[config.mk]
export PLATFORM = ihp-sg13g2
export DESIGN_NAME = ntsc_line_scheduler
export DESIGN_NICKNAME = d
export VERILOG_FILES = /design/src/rtl/ntsc_line_scheduler.sv
export SDC_FILE = /design/constraint.sdc
export NUM_CORES = 1
export LEC_CHECK = 0
export ABC_AREA = 1
export BUFFER_PORTS_ARGS = -buffer_cell sg13g2_buf_2
export CAP_MARGIN = 20
export CORE_ASPECT_RATIO = 0.75
export CORE_UTILIZATION = 35
export DETAILED_ROUTE_END_ITERATION = 6
export GPL_TIMING_DRIVEN = 0
export PLACE_DENSITY = 0.64
export RECOVER_POWER = 100
export SYNTH_ARGS = -nofsm -noshare
export SYNTH_HDL_FRONTEND = slang
export SYNTH_SLANG_ARGS = --single-unit
[constraint.sdc]
create_clock -name s00_axis_aclk -period 1.9 [get_ports s00_axis_aclk]
set_input_delay 0.57 -clock s00_axis_aclk [delete_from_list [all_inputs] [get_ports s00_axis_aclk]]
set_output_delay 0.57 -clock s00_axis_aclk [all_outputs]
set_load 0.02 [all_outputs]
[src/rtl/ntsc_line_scheduler.sv]
// NTSC line/field timing sequencer: builds the composite baseband stream
// (sync, blanking, burst gate) locally and pulls upstream pixels only inside
// the active-video window. Timebase advances on every output load and stalls
// only on downstream backpressure.
module ntsc_line_scheduler #(
    parameter int                 LINE_SAMPLES    = 11949,
    parameter int                 HSYNC_SAMPLES   = 883,
    parameter int                 BURST_START     = 1052,
    parameter int                 BURST_SAMPLES   = 470,
    parameter int                 ACTIVE_START    = 2048,
    parameter int                 ACTIVE_SAMPLES  = 9870,
    parameter int                 LINES_PER_FIELD = 262,
    parameter int                 VSYNC_LINES     = 9,
    parameter int                 VBLANK_LINES    = 21,
    parameter logic signed [15:0] SYNC_LEVEL      = -16'sd8192,
    parameter logic signed [15:0] BLANK_LEVEL     = 16'sd0
) (
    input  logic        s00_axis_aclk,
    input  logic        s00_axis_aresetn,
    input  logic [31:0] s00_axis_tdata,
    input  logic        s00_axis_tvalid,
    input  logic        s00_axis_tlast,
    output logic        s00_axis_tready,
    output logic [31:0] m00_axis_tdata,
    output logic        m00_axis_tvalid,
    output logic        m00_axis_tlast,
    output logic [3:0]  m00_axis_tstrb,
    input  logic        m00_axis_tready,
    input  logic        clr_status,
    output logic [15:0] underrun_cnt,
    output logic        align_err
);

    // +1 so that exclusive window ends equal to LINE_SAMPLES still fit
    localparam int SW = $clog2(LINE_SAMPLES + 1);
    localparam int LW = $clog2(LINES_PER_FIELD + 1);

    localparam logic [SW-1:0] S_LAST     = SW'(LINE_SAMPLES - 1);
    localparam logic [SW-1:0] S_VS_END   = SW'(LINE_SAMPLES - HSYNC_SAMPLES);
    localparam logic [SW-1:0] S_HS_END   = SW'(HSYNC_SAMPLES);
    localparam logic [SW-1:0] S_BU_BEG   = SW'(BURST_START);
    localparam logic [SW-1:0] S_BU_END   = SW'(BURST_START + BURST_SAMPLES);
    localparam logic [SW-1:0] S_AC_BEG   = SW'(ACTIVE_START);
    localparam logic [SW-1:0] S_AC_END   = SW'(ACTIVE_START + ACTIVE_SAMPLES);
    localparam logic [SW-1:0] S_AC_LAST  = SW'(ACTIVE_START + ACTIVE_SAMPLES - 1);
    localparam logic [LW-1:0] L_LAST     = LW'(LINES_PER_FIELD - 1);
    localparam logic [LW-1:0] L_VS_END   = LW'(VSYNC_LINES);
    localparam logic [LW-1:0] L_VB_END   = LW'(VBLANK_LINES);

    typedef enum logic [2:0] {
        SEG_VSYNC,
        SEG_HSYNC,
        SEG_BURST,
        SEG_ACTIVE,
        SEG_BLANK
    } seg_t;

    logic [SW-1:0] samp;
    logic [LW-1:0] line;
    seg_t          seg;
    logic          load_en;
    logic          gate;
    logic [15:0]   level;
    logic          accept;
    logic          underrun_ev;
    logic          align_ev;
    logic          last_act_pos;
    logic          unused_ok;

    assign unused_ok      = &{1'b0, s00_axis_tdata[31:16]};
    assign m00_axis_tstrb = 4'hF;

    assign load_en         = !m00_axis_tvalid || m00_axis_tready;
    // Gated by reset so nothing is pulled upstream while the block is held.
    assign s00_axis_tready = s00_axis_aresetn && load_en && (seg == SEG_ACTIVE);
    assign accept          = s00_axis_tvalid && s00_axis_tready;
    assign underrun_ev     = s00_axis_aresetn && load_en && (seg == SEG_ACTIVE) && !s00_axis_tvalid;
    assign last_act_pos    = (line == L_LAST) && (samp == S_AC_LAST);
    // tlast on the wrong pixel, or missing on the last active pixel
    assign align_ev        = accept && (s00_axis_tlast != last_act_pos);

    // Classify the current (line, sample) position, highest priority first
    always_comb begin
        seg = SEG_BLANK;
        if (line < L_VS_END)
            seg = SEG_VSYNC;
        else if (samp < S_HS_END)
            seg = SEG_HSYNC;
        else if (samp >= S_BU_BEG && samp < S_BU_END)
            seg = SEG_BURST;
        else if (line >= L_VB_END && samp >= S_AC_BEG && samp < S_AC_END)
            seg = SEG_ACTIVE;
    end

    // Sample value and burst gate for the current position
    always_comb begin
        level = BLANK_LEVEL;
        gate  = 1'b0;
        case (seg)
            SEG_VSYNC:  level = (samp < S_VS_END) ? SYNC_LEVEL : BLANK_LEVEL;
            SEG_HSYNC:  level = SYNC_LEVEL;
            SEG_BURST:  gate  = 1'b1;
            SEG_ACTIVE: level = s00_axis_tvalid ? s00_axis_tdata[15:0] : BLANK_LEVEL;
            default:    level = BLANK_LEVEL;
        endcase
    end

    // Sample/line timebase; advances only when the output register loads
    always_ff @(posedge s00_axis_aclk) begin
        if (!s00_axis_aresetn) begin
            samp <= '0;
            line <= '0;
        end else if (load_en) begin
            if (samp == S_LAST) begin
                samp <= '0;
                line <= (line == L_LAST) ? '0 : line + 1'b1;
            end else begin
                samp <= samp + 1'b1;
            end
        end
    end

    // Output register
    always_ff @(posedge s00_axis_aclk) begin
        if (!s00_axis_aresetn) begin
            m00_axis_tdata  <= '0;
            m00_axis_tvalid <= 1'b0;
            m00_axis_tlast  <= 1'b0;
        end else if (load_en) begin
            m00_axis_tdata  <= {15'b0, gate, level};
            m00_axis_tvalid <= 1'b1;
            m00_axis_tlast  <= (line == L_LAST) && (samp == S_LAST);
        end
    end

    // Status: an event in the same cycle as clr_status takes precedence
    always_ff @(posedge s00_axis_aclk) begin
        if (!s00_axis_aresetn) begin
            underrun_cnt <= '0;
            align_err    <= 1'b0;
        end else begin
            if (underrun_ev)
                underrun_cnt <= clr_status ? 16'd1 :
                                (underrun_cnt == 16'hFFFF) ? 16'hFFFF : underrun_cnt + 16'd1;
            else if (clr_status)
                underrun_cnt <= '0;

            if (align_ev)
                align_err <= 1'b1;
            else if (clr_status)
                align_err <= 1'b0;
        end
    end

endmodule

[ihp-sg13g2_excerpts/config.mk]
# Excerpt of ihp-sg13g2/config.mk
# The design's config.mk overrides what is set with ?=.
export DONT_USE_CELLS += \
sg13g2_lgcp_1 \
sg13g2_sighold \
sg13g2_slgcp_1 \
sg13g2_dfrbp_2
export MIN_ROUTING_LAYER    ?= Metal2
export MAX_ROUTING_LAYER    ?= Metal5
[ihp-sg13g2_excerpts/tech.lef]
# Excerpt of ihp-sg13g2/lef/sg13g2_tech.lef
LAYER Metal2
  TYPE ROUTING ;
  DIRECTION VERTICAL ;
  PITCH 0.48 ;
  WIDTH 0.20 ;
END Metal2
LAYER Metal3
  TYPE ROUTING ;
  DIRECTION HORIZONTAL ;
  PITCH 0.42 ;
  WIDTH 0.20 ;
END Metal3
LAYER Metal4
  TYPE ROUTING ;
  DIRECTION VERTICAL ;
  PITCH 0.48 ;
  WIDTH 0.20 ;
END Metal4
LAYER Metal5
  TYPE ROUTING ;
  DIRECTION HORIZONTAL ;
  PITCH 0.42 ;
  WIDTH 0.20 ;
END Metal5
# Excerpt of ihp-sg13g2/lef/sg13g2_stdcell.lef
SITE CoreSite
  CLASS CORE ;
  SIZE 0.48 BY 3.78 ;
END CoreSite
[ihp-sg13g2_excerpts/setRC.tcl]
# Excerpt of ihp-sg13g2/setRC.tcl
# Resistance in kohm and capacitance in pF, per um of wire. Final timing uses extracted values instead.
set_layer_rc -layer Metal2 -resistance 2.53519E-03 -capacitance 1.69121E-04
set_layer_rc -layer Metal3 -resistance 1.54329E-03 -capacitance 1.82832E-04
set_layer_rc -layer Metal4 -resistance 6.31424E-04 -capacitance 1.66454E-04
set_layer_rc -layer Metal5 -resistance 6.84051E-04 -capacitance 8.57431E-05
set_wire_rc -signal -resistance 2.07259E-03 -capacitance 1.73072E-04
set_wire_rc -clock -resistance 2.48603E-03 -capacitance 1.44812E-04
[ihp-sg13g2_excerpts/cells.lib]
/* Parts of the Liberty data used for synthesis and timing (excerpt, values as in the source). It
   holds, for a selection of cell families, the type with the most total area after synthesis of the
   first run. It also covers part of the worst setup path after layout of the first run. Delay
   tables are given for some arcs of that path, cut to the rows and columns near its slews and
   loads. Of an arc's conditions, only those that set its delay on the path are kept. Everything
   else is left out. */
/* ihp-sg13g2/lib/sg13g2_stdcell_typ_1p20V_25C.lib */
library (sg13g2_stdcell_typ_1p20V_25C) {
  delay_model : table_lookup;
  capacitive_load_unit (1,pf);
  leakage_power_unit : "1pW";
  time_unit : "1ns";
  voltage_unit : "1V";
  nom_temperature : 25;
  nom_voltage : 1.2;
  operating_conditions (sg13g2_stdcell_typ_1p20V_25C) {
    process : 1;
    temperature : 25;
    voltage : 1.2;
  }
  lu_table_template (TIMING_DELAY_7x7ds1) {
    variable_1 : input_net_transition;
    variable_2 : total_output_net_capacitance;
  }
  cell (sg13g2_a21oi_1) {
    area : 9.072;
    cell_leakage_power : 114.477;
    pin (Y) {
      direction : "output";
      function : "!((A1*A2)+B1)";
    }
    pin (A1) {
      direction : "input";
      capacitance : 0.00301392;
    }
    pin (A2) {
      direction : "input";
      capacitance : 0.00304949;
    }
    pin (B1) {
      direction : "input";
      capacitance : 0.00287829;
    }
  }
  cell (sg13g2_a21oi_2) {
    area : 14.5152;
    pin (Y) {
      direction : "output";
      function : "!((A1*A2)+B1)";
      timing () {
        related_pin : "B1";
        timing_sense : negative_unate;
        timing_type : combinational;
        when : "(A1 * !A2)";
        cell_fall (TIMING_DELAY_7x7ds1) {
          index_1 ("0.0186, 0.0966");
          index_2 ("0.001, 0.0468");
          values ( \
            "0.0200406, 0.0739098", \
            "0.0394624, 0.119988" \
          );
        }
      }
    }
    pin (A1) {
      direction : "input";
      capacitance : 0.00581304;
    }
    pin (A2) {
      direction : "input";
      capacitance : 0.00608028;
    }
    pin (B1) {
      direction : "input";
      capacitance : 0.00564011;
    }
  }
  cell (sg13g2_buf_1) {
    area : 7.2576;
    pin (X) {
      direction : "output";
      function : "A";
      timing () {
        related_pin : "A";
        timing_sense : positive_unate;
        timing_type : combinational;
        cell_rise (TIMING_DELAY_7x7ds1) {
          index_1 ("0.0186, 0.0966, 0.174");
          index_2 ("0.001, 0.0234, 0.039");
          values ( \
            "0.0497009, 0.115315, 0.158891", \
            "0.0829743, 0.149228, 0.192875", \
            "0.103788, 0.170779, 0.214343" \
          );
        }
      }
    }
    pin (A) {
      direction : "input";
      capacitance : 0.00226339;
    }
  }
  cell (sg13g2_dfrbpq_1) {
    area : 48.9888;
    cell_leakage_power : 510.516;
    pin (Q) {
      direction : "output";
      function : "IQ";
    }
    pin (CLK) {
      direction : "input";
      capacitance : 0.00276968;
    }
    pin (D) {
      direction : "input";
      capacitance : 0.00141962;
    }
    pin (RESET_B) {
      direction : "input";
      capacitance : 0.00508666;
    }
    ff (IQ,IQN) {
      clear : "RESET_B'";
      clocked_on : "CLK";
      next_state : "D";
    }
  }
  cell (sg13g2_dfrbpq_2) {
    area : 50.8032;
    pin (Q) {
      direction : "output";
      function : "IQ";
      timing () {
        related_pin : "CLK";
        timing_sense : non_unate;
        timing_type : rising_edge;
        cell_fall (TIMING_DELAY_7x7ds1) {
          index_1 ("0.0186, 0.0966");
          index_2 ("0.001, 0.0468");
          values ( \
            "0.166796, 0.229169", \
            "0.204373, 0.266674" \
          );
        }
      }
    }
    pin (CLK) {
      direction : "input";
      capacitance : 0.00277906;
    }
    pin (D) {
      direction : "input";
      capacitance : 0.00142328;
    }
    pin (RESET_B) {
      direction : "input";
      capacitance : 0.00513072;
    }
    ff (IQ,IQN) {
      clear : "RESET_B'";
      clocked_on : "CLK";
      next_state : "D";
    }
  }
  cell (sg13g2_inv_2) {
    area : 7.2576;
    pin (Y) {
      direction : "output";
      function : "!(A)";
      timing () {
        related_pin : "A";
        timing_sense : negative_unate;
        timing_type : combinational;
        cell_fall (TIMING_DELAY_7x7ds1) {
          index_1 ("0.0186, 0.0966");
          index_2 ("0.001, 0.0468");
          values ( \
            "0.0173028, 0.0716669", \
            "0.0342181, 0.117249" \
          );
        }
      }
    }
    pin (A) {
      direction : "input";
      capacitance : 0.00567488;
    }
  }
  cell (sg13g2_nand2_1) {
    area : 7.2576;
    cell_leakage_power : 81.2456;
    pin (Y) {
      direction : "output";
      function : "!(A*B)";
    }
    pin (A) {
      direction : "input";
      capacitance : 0.00288593;
    }
    pin (B) {
      direction : "input";
      capacitance : 0.00297812;
    }
  }
  cell (sg13g2_nor2_1) {
    area : 7.2576;
    cell_leakage_power : 82.9235;
    pin (Y) {
      direction : "output";
      function : "!(A+B)";
    }
    pin (A) {
      direction : "input";
      capacitance : 0.00304068;
    }
    pin (B) {
      direction : "input";
      capacitance : 0.00291906;
    }
  }
  cell (sg13g2_nor2_2) {
    area : 10.8864;
    pin (Y) {
      direction : "output";
      function : "!(A+B)";
      timing () {
        related_pin : "B";
        timing_sense : negative_unate;
        timing_type : combinational;
        cell_rise (TIMING_DELAY_7x7ds1) {
          index_1 ("0.0186, 0.0966, 0.174");
          index_2 ("0.001, 0.0234");
          values ( \
            "0.0310609, 0.0993172", \
            "0.0515849, 0.133242", \
            "0.062146, 0.161613" \
          );
        }
      }
    }
    pin (A) {
      direction : "input";
      capacitance : 0.00580332;
    }
    pin (B) {
      direction : "input";
      capacitance : 0.00560432;
    }
  }
}
# Cells and area after synthesis of the first run, for the excerpt's cell types
# synth_cells_by_type
lib_cell	count	total_area_um2
dfrbpq_1	59	2890.3
nand2_1	55	399.2
nor2_1	46	333.8
a21oi_1	36	326.6
buf_1	32	232.2
a21oi_2	9	130.6
inv_2	1	7.3
other types (22)	191	1778.1
all cells	429	6098.2

# Worst setup path after layout of the first run, arc by arc
# Extracted parasitics: loads include the wires, and delays are computed at the effective capacitance, not at the whole load.
# layout_launch
path_type	register -> output
launch_clk_at_ns	0.2870
# layout_path_arcs
lib_cell	pins	edge_in_out	input_wire_delay_ns	input_transition_ns	fanout	load_cap_pF	arc_delay_ns	out_arrival_ns
dfrbpq_2	CLK -> Q	rise -> fall	0.0000	0.0262	3	0.0159	0.1906	0.4777
inv_2	A -> Y	fall -> rise	0.0002	0.0373	2	0.0109	0.0374	0.5152
nand2_2	A -> Y	rise -> fall	0.0001	0.0317	2	0.0130	0.0586	0.5739
nor2_2	B -> Y	fall -> rise	0.0001	0.0522	2	0.0143	0.0838	0.6578
nand2_2	A -> Y	rise -> fall	0.0002	0.0785	2	0.0103	0.0674	0.7253
nor4_2	D -> Y	fall -> rise	0.0001	0.0508	2	0.0091	0.1215	0.8468
buf_1	A -> X	rise -> rise	0.0001	0.1385	1	0.0057	0.1083	0.9553
nand2b_1	B -> Y	rise -> fall	0.0001	0.0367	1	0.0042	0.0571	1.0124
nand3_1	A -> Y	fall -> rise	0.0000	0.0394	1	0.0068	0.0498	1.0622
a21oi_2	B1 -> Y	rise -> fall	0.0000	0.0531	3	0.0136	0.0466	1.1088
nand2_2	A -> Y	fall -> rise	0.0001	0.0731	1	0.0071	0.0444	1.1534
inv_2	A -> Y	rise -> fall	0.0001	0.0407	2	0.0154	0.0417	1.1951
buf_8	A -> X	fall -> fall	0.0002	0.0324	1	0.0226	0.0772	1.2725
# layout_path_end
arrival_ns	1.2728
required_time_ns	1.3300
slack_ns	0.0572

==> metrics.txt, run 1 <==
status finished, violations left; failing checks max-fanout violations; max-fanout violation count 1; CP Launch Type register; most used routing layer in global routing Metal2; fraction of layout cells with a size suffix above 1 14.8%; crit-path max FO 3; Avg Inst Size Synth 14.2 sq um; max-capacitance violation count 0; Die Area 28000 sq um; crit path from samp[12]; Clock Tree Buf Depth 2; Place WS -0.348 ns; residual overflow from global routing 0; GRT Util Overall 6.31%; critical path depth in cells 12; DR DRC count 0; Initial Util 36.7%; IO Port Bufs 58; crit path max-delay cell type dfrbpq_2; layout net count roughly 660; Worst setup EP type output pin; Placed Instance Area 7290 sq um; type of the worst setup path register to output pin; Vias/cell about 5.2; Pleak approximately 560 nW; Ports 94; final hold vios 0; tapcell count 0; antenna-violating nets left 0; Cell Pwr Density 430 nW/um^2; htree depth 4; vias 3208; RSZ-0062 raised after global routing yes; WP buf/inv 4; Post-Route WL 12900 um; Iteration-0 DRC Markers 146; clock sink total 59; vias in the first global route 3164; crit path cell chain inv_2 > nand2_2 > nor2_2 > nand2_2 > nor4_2 > buf_1 > nand2b_1 > nand3_1 > a21oi_2 > nand2_2 > inv_2 > buf_8; sequential share of the synthesized area 47.4%; delay-heaviest family, CP simple AND/OR/NAND/NOR gates; Slew headroom 86.6%; Yosys cell types 29; later-pin clock latency in the skew report 0.29 ns; R2R setup slack roughly 0.15 ns; routed len/inst 20.9 um; FF-to-FF Start samp[12]; Clock Skews 0.00382 ns; most used cell, CP nand2_2; post-route setup slack 0.0572 ns; grt Metal3 use 10.9%; Cells after Synth ~430; DR pass1 iterations 5; P&R area growth vs syn 34.9%; Reg clk slew, reported paths roughly 0.03 ns; CTS tree done; core box area 16600 sq um; row count 29; Syn Std Cell Area 6100 sq um; Antenna Cells 0; design area 8230 sq um; Final GP Congestion 0.517; Post-Place Cells 579; crit path DAT 1.27 ns; CTS buffer count 17; Total Power 3.54 mW; Setup crit end s00_axis_tready; # setup viols final 0; first-pass GRT wire length 20000 um; highest clock rate 0.543 GHz; Min-Delay Path Class register to register; Slew Limit Fails 0; Least-Margin Pin Slew 0.336 ns; DP Wirelength roughly 10000 um; reg2reg path depth 16; cts hold-fix bufs 0; initial antenna violation count 0; root buf cell buf_8; #FFs+latches synth 59; WP data required about 1.3 ns; Die Width 187 um; reg2reg end underrun_cnt[13]; CP max stage delay about 0.19 ns; Max VDD drop 17.8 mV; Post-Layout Cell Count 620; Tcrit/Tclk final roughly 97%; Fin Hold WS 0.302 ns; routing usage on Metal4 0%; Ys Warns 1; Metal2 Track Usage GR between 10 and 15%; largest net degree at the start of global routing 17; post-layout minimum cycle time about 1.8 ns; Die Y approximately 150 um
## synthesized netlist by cell type, drive strengths merged
master	n	area, sq um
nor2b	7	63.5
dfrbpq	59	2890
xnor2	13	189
a21oi	45	457
nor4	5	54.4
and2	2	18.1
nor2	46	334
nand3	38	345
nand2b	4	36.3
tielo	1	7.26
inv	44	241
and3	2	25.4
and4	1	14.5
nand3b	2	25.4
o21ai	12	109
xor2	1	14.5
tiehi	1	7.26
nor3	28	276
or3	1	12.7
nand2	74	606
a221oi	1	14.5
buf	34	270
nand4	8	87.1
## layout make-up
| type | instances | area, sq um |
|---|---|---|
| plain buffers | 34 | 270 |
| tie cells | 78 | 566 |
| flip-flops and latches | 59 | 2900 |
| multi-input cells | 290 | 2730 |
| repair buffers | 93 | 746 |
| clock buffers | 17 | 749 |
| fillers | 1012 | 8400 |
| clock inverters | 5 | 27.2 |
| inverters | 44 | 245 |
## state kept, by name (all words and copies together), names as in the netlist
| signal | count |
|---|---|
| line | 9 |
| underrun_cnt | 16 |
| m00_axis_tvalid | 1 |
| m00_axis_tlast | 1 |
| samp | 14 |
| align_err | 1 |
| m00_axis_tdata | 17 |
## report_power, final
part           internal [mW]  switching (mW)  total (mW)
registers               1.69         0.00580        1.70
clock network           1.26           0.467        1.73
logic                 0.0333          0.0781       0.111
## timing repair
| item | 4_1_cts | 5_1_grt |
|---|---|---|
| pin swaps | 4 | 8 |
| setup buffers | 5 | 14 |
| setup endpoints to repair | 17 | 22 |
| gates resized for setup | 15 | 8 |
## worst min-delay path by stage
stage / from / end / slack, ns / cells past startpoint
floorplan: samp[8] / samp[8] / 0.29 / 1
finish: m00_axis_tdata[7] / m00_axis_tdata[7] / 0.30 / 2
CTS: m00_axis_tdata[7] / m00_axis_tdata[7] / 0.31 / 2
global route: m00_axis_tdata[9] / m00_axis_tdata[9] / 0.32 / 2
global placement: m00_axis_tdata[0] / m00_axis_tdata[0] / 0.29 / 2
detailed placement: m00_axis_tdata[6] / m00_axis_tdata[6] / 0.29 / 2
## placed cells by master, fill, tap and decap left out
cell type / n
buf_1: 100
tiehi: 63
dfrbpq_1: 54
nand2_1: 52
inv_1: 46
nor2_1: 44
nand3_1: 38
a21oi_1: 35
nor3_1: 24
nand2_2: 22
buf_2: 22
buf_16: 16
tielo: 15
xnor2_1: 13
o21ai_1: 12
a21oi_2: 10
nand4_1: 8
nor2b_1: 7
dfrbpq_2: 5
nand2b_1: 4
nor4_1: 4
nor3_2: 4
inv_2: 3
buf_8: 3
buf_4: 3
nor2_2: 2
and3_1: 2
nand3b_1: 2
nor4_2: 1
and2_2: 1
and4_1: 1
or3_1: 1
and2_1: 1
a221oi_1: 1
xor2_1: 1
## logic make-up after synthesis
| logic type | count (synthesis) | synth area share, % |
|---|---|---|
| xor+xnor | 14 | 3.33 |
| simple gates | 218 | 31.1 |
| buf+inv | 78 | 8.39 |
| compound gates | 58 | 9.52 |
| other cells | 2 | 0.238 |
| flops | 59 | 47.4 |
## stage by stage
step	utilization [%]	setup TNS [ns]
3_3_place_gp	43.2	-0.801
4_1_cts	49.1	0
5_1_grt	49.5	-0.145
2_1_floorplan	-	0
6_report	49.5	0
3_5_place_dp	43.9	-3.29
## worst reg2reg max path: cells and delay by family (launching register included)
family	cells	stage delay [ns]
buffers and inverters	6	0.67
and+or+nand+nor	8	0.64
DFF	1	0.19
AOI/OAI and AO/OA	2	0.14
## metal layers
metal,part of all wire [%],wire length [um],vias up
Metal5,0.054,7,-
Metal4,2.4,317,3
Metal3,46,5980,68
Metal2,51,6650,1398
Metal1,-,-,1739
(Power assumes the default switching activity.)
==> run 2: changes to the inputs <==
--- a/config.mk
+++ b/config.mk
@@ -8,11 +8,11 @@
 export ABC_AREA = 1
 export BUFFER_PORTS_ARGS = -buffer_cell sg13g2_buf_2
 export CAP_MARGIN = 20
-export CORE_ASPECT_RATIO = 0.75
-export CORE_UTILIZATION = 35
+export CORE_ASPECT_RATIO = 0.5
+export CORE_UTILIZATION = 50
 export DETAILED_ROUTE_END_ITERATION = 6
 export GPL_TIMING_DRIVEN = 0
-export PLACE_DENSITY = 0.64
+export PLACE_DENSITY = 0.84
 export RECOVER_POWER = 100
 export SYNTH_ARGS = -nofsm -noshare
 export SYNTH_HDL_FRONTEND = slang
==> run 2 against run 1 <==
Against the previous run:
- the flow still finishes with violations (max-fanout violations)
- maximum frequency down 2.3%
- first-iteration DRC count is 16% higher
- clock skew up 0.0062 ns
- largest power group unchanged
- total power decreased by 0.15%
==> metrics.txt, run 2 (synthesis results as in run 1) <==
initial antenna violation count 0 (unchanged); WP data required 2.07 ns (+0.74 ns); commonest cells after routing, fill and taps aside buf_1 (98), tiehi (63), dfrbpq_1 (54), nand2_1 (51), inv_1 (46); Clock Tree Buf Depth 2 (unchanged); row count 20 (-31%); Post-Layout Cell Count 618 (-0.32%); Iteration-0 DRC Markers 170 (+16%); crit path from underrun_cnt[0]; Cell Pwr Density 429 nW/um^2 (-0.34%); later-pin clock latency in the skew report 0.29 ns (about the same); DR WL Metal4 459 um (+45%); Final GP Congestion 0.508 (-1.7%); DR pass1 iterations 4 (-1); Clock Skews 0.0100 ns (+0.00620 ns); total length of routed Metal3 wires 5130 um (-14%); post-route setup slack 0.0134 ns (-0.0438 ns); vias in the first global route 3248 (+2.7%); GRT Util Overall 7.83% (+1.5 points); wire length on Metal2 6930 um (+4.3%); Post-Place Cells 579 (unchanged); Die Width 191 um (+2.0%); CP Launch Type register; CTS buffer count 17 (unchanged); max-fanout violation count 1 (unchanged); cts hold-fix bufs 0 (unchanged); Worst setup EP type register; Largest regs m00_axis_tdata (17), underrun_cnt (16), samp (14); Reg clk slew, reported paths 0.03 ns (about the same); DP Wirelength 9230 um (-10%); setup TNS 0 ns (unchanged); root buf cell buf_8; CTS tree done; type of the worst setup path register to register; Biggest register m00_axis_tdata; Tcrit/Tclk final 99.3% (+2.3 points); Pleak 273 nW (-51%); Initial Util 51.9% (+15 points); FF-to-FF Start underrun_cnt[0]; post-layout minimum cycle time 1.89 ns (+0.0438 ns); Vias/cell 5.27 (+1.9%); max reg flops 17 (unchanged); IO Port Bufs 58 (unchanged); failing checks max-fanout violations; max-capacitance violation count 0 (unchanged); fillers 554 (-45%); crit path max-delay cell type dfrbpq_1; crit path cell chain nand2_2 > nor3_2 > nand4_1 > nor3_2 > nand4_1 > nor3_2 > nand3_1 > buf_4 > buf_2 > nand2_2 > nand2_2 > a21oi_2; clock sink total 59 (unchanged); Place WS -0.299 ns (+0.0486 ns); tapcell count 0 (unchanged); Die Area 21600 sq um (-23%); vias 3257 (+1.5%); # setup viols final 0 (unchanged); fraction of layout cells with a size suffix above 1 15.5% (+0.70 points); Post-Route WL 12600 um (-2.9%); Total Power 3.54 mW (-0.15%); Fin Hold WS 0.302 ns (-0.000269 ns); antenna-violating nets left 0 (unchanged); layout net count 653 (-0.31%); status finished, violations left; Die Y 113 um (-24%); Antenna Cells 0 (unchanged); htree depth 4 (unchanged); CP max stage delay 0.22 ns (+0.03 ns); crit-path max FO 8 (+5); RSZ-0062 raised after global routing yes; HP Start align_err; highest clock rate 0.530 GHz (-2.3%); DR DRC count 0 (unchanged); crit path DAT 2.05 ns (+0.78 ns); Slew Limit Fails 0 (unchanged); most common cell after layout, fill and taps aside buf_1; residual overflow from global routing 0 (unchanged); Max VDD drop 20.4 mV (+15%); Ports 94 (unchanged); Slew headroom 89.5% (+2.9 points); Min-Delay Path Class register to register; core box area 11800 sq um (-29%); first-pass GRT wire length 19400 um (-2.8%); routed len/inst 20.3 um (-2.6%); largest net degree at the start of global routing 17 (unchanged); P&R area growth vs syn 35.2%; final hold vios 0 (unchanged); Least-Margin Pin Slew 0.264 ns (-0.0716 ns)
## run 2: changes by cell type in the layout (fill, tap and decap cells not counted), moves of 2 or more
cell / previous run / this run
buf_1: 100 / 98
inv_2: 3 / 1
nor3_1: 24 / 22
nor3_2: 4 / 6
inv_4: 0 / 2
## run 2: critical path: cells and delay by family, from the launching register on
kind	cells	cell delay, ns
AND/OR/NAND/NOR	9	1.22
buffers and inverters	2	0.25
flip-flops	1	0.22
AO/OA/AOI/OAI	1	0.06
## run 2: power breakdown
| group | switching [mW] | internal (mW) | total (mW) |
|---|---|---|---|
| combinational | 0.0780 | 0.0333 | 0.111 |
| sequential | 0.00587 | 1.69 | 1.70 |
| clock | 0.462 | 1.26 | 1.73 |
| total | 0.545 | 2.99 | 3.54 |
## run 2: metrics by stage
step                utilization, %  area (sq um)
floorplan                        -          6650
global placement              61.0          7180
detailed placement            62.0          7290
CTS                           69.5          8170
global route                  70.1          8240
finish                        70.1          8240
## run 2: path summary, 6_finish.rpt
| check | cells past startpoint | endpoint | slack, ns |
|---|---|---|---|
| min reg2reg | 2 | align_err | 0.30 |
| min | 2 | align_err | 0.30 |
| max reg2reg | 12 | underrun_cnt[7] | 0.01 |
| max | 12 | underrun_cnt[7] | 0.01 |
## run 2: per-layer routing
layer   vias to the layer above  track usage, %  share of wire, %
Metal1                     1735               -                 -
Metal2                     1429            20.5                55
Metal3                       88            12.0                41
Metal4                        5               0               3.7
Metal5                        -               0              0.35
## run 2: timing repair
action,CTS,global route
hold endpoints to repair,0,0
setup buffers,6,11
setup endpoints to repair,16,12
cloned,0,0
gates resized for setup,13,16
pin swaps,4,9
## run 2: cell type report
type	instances	area [sq um]	share of cell area [%]
tie	78	566	6.87
clock inverter	5	27.2	0.330
sequential	59	2900	35.2
clock buffer	17	749	9.09
timing repair buffer	91	731	8.87
inverter	44	252	3.06
multi-input combinational	290	2750	33.3
buffer	34	270	3.28
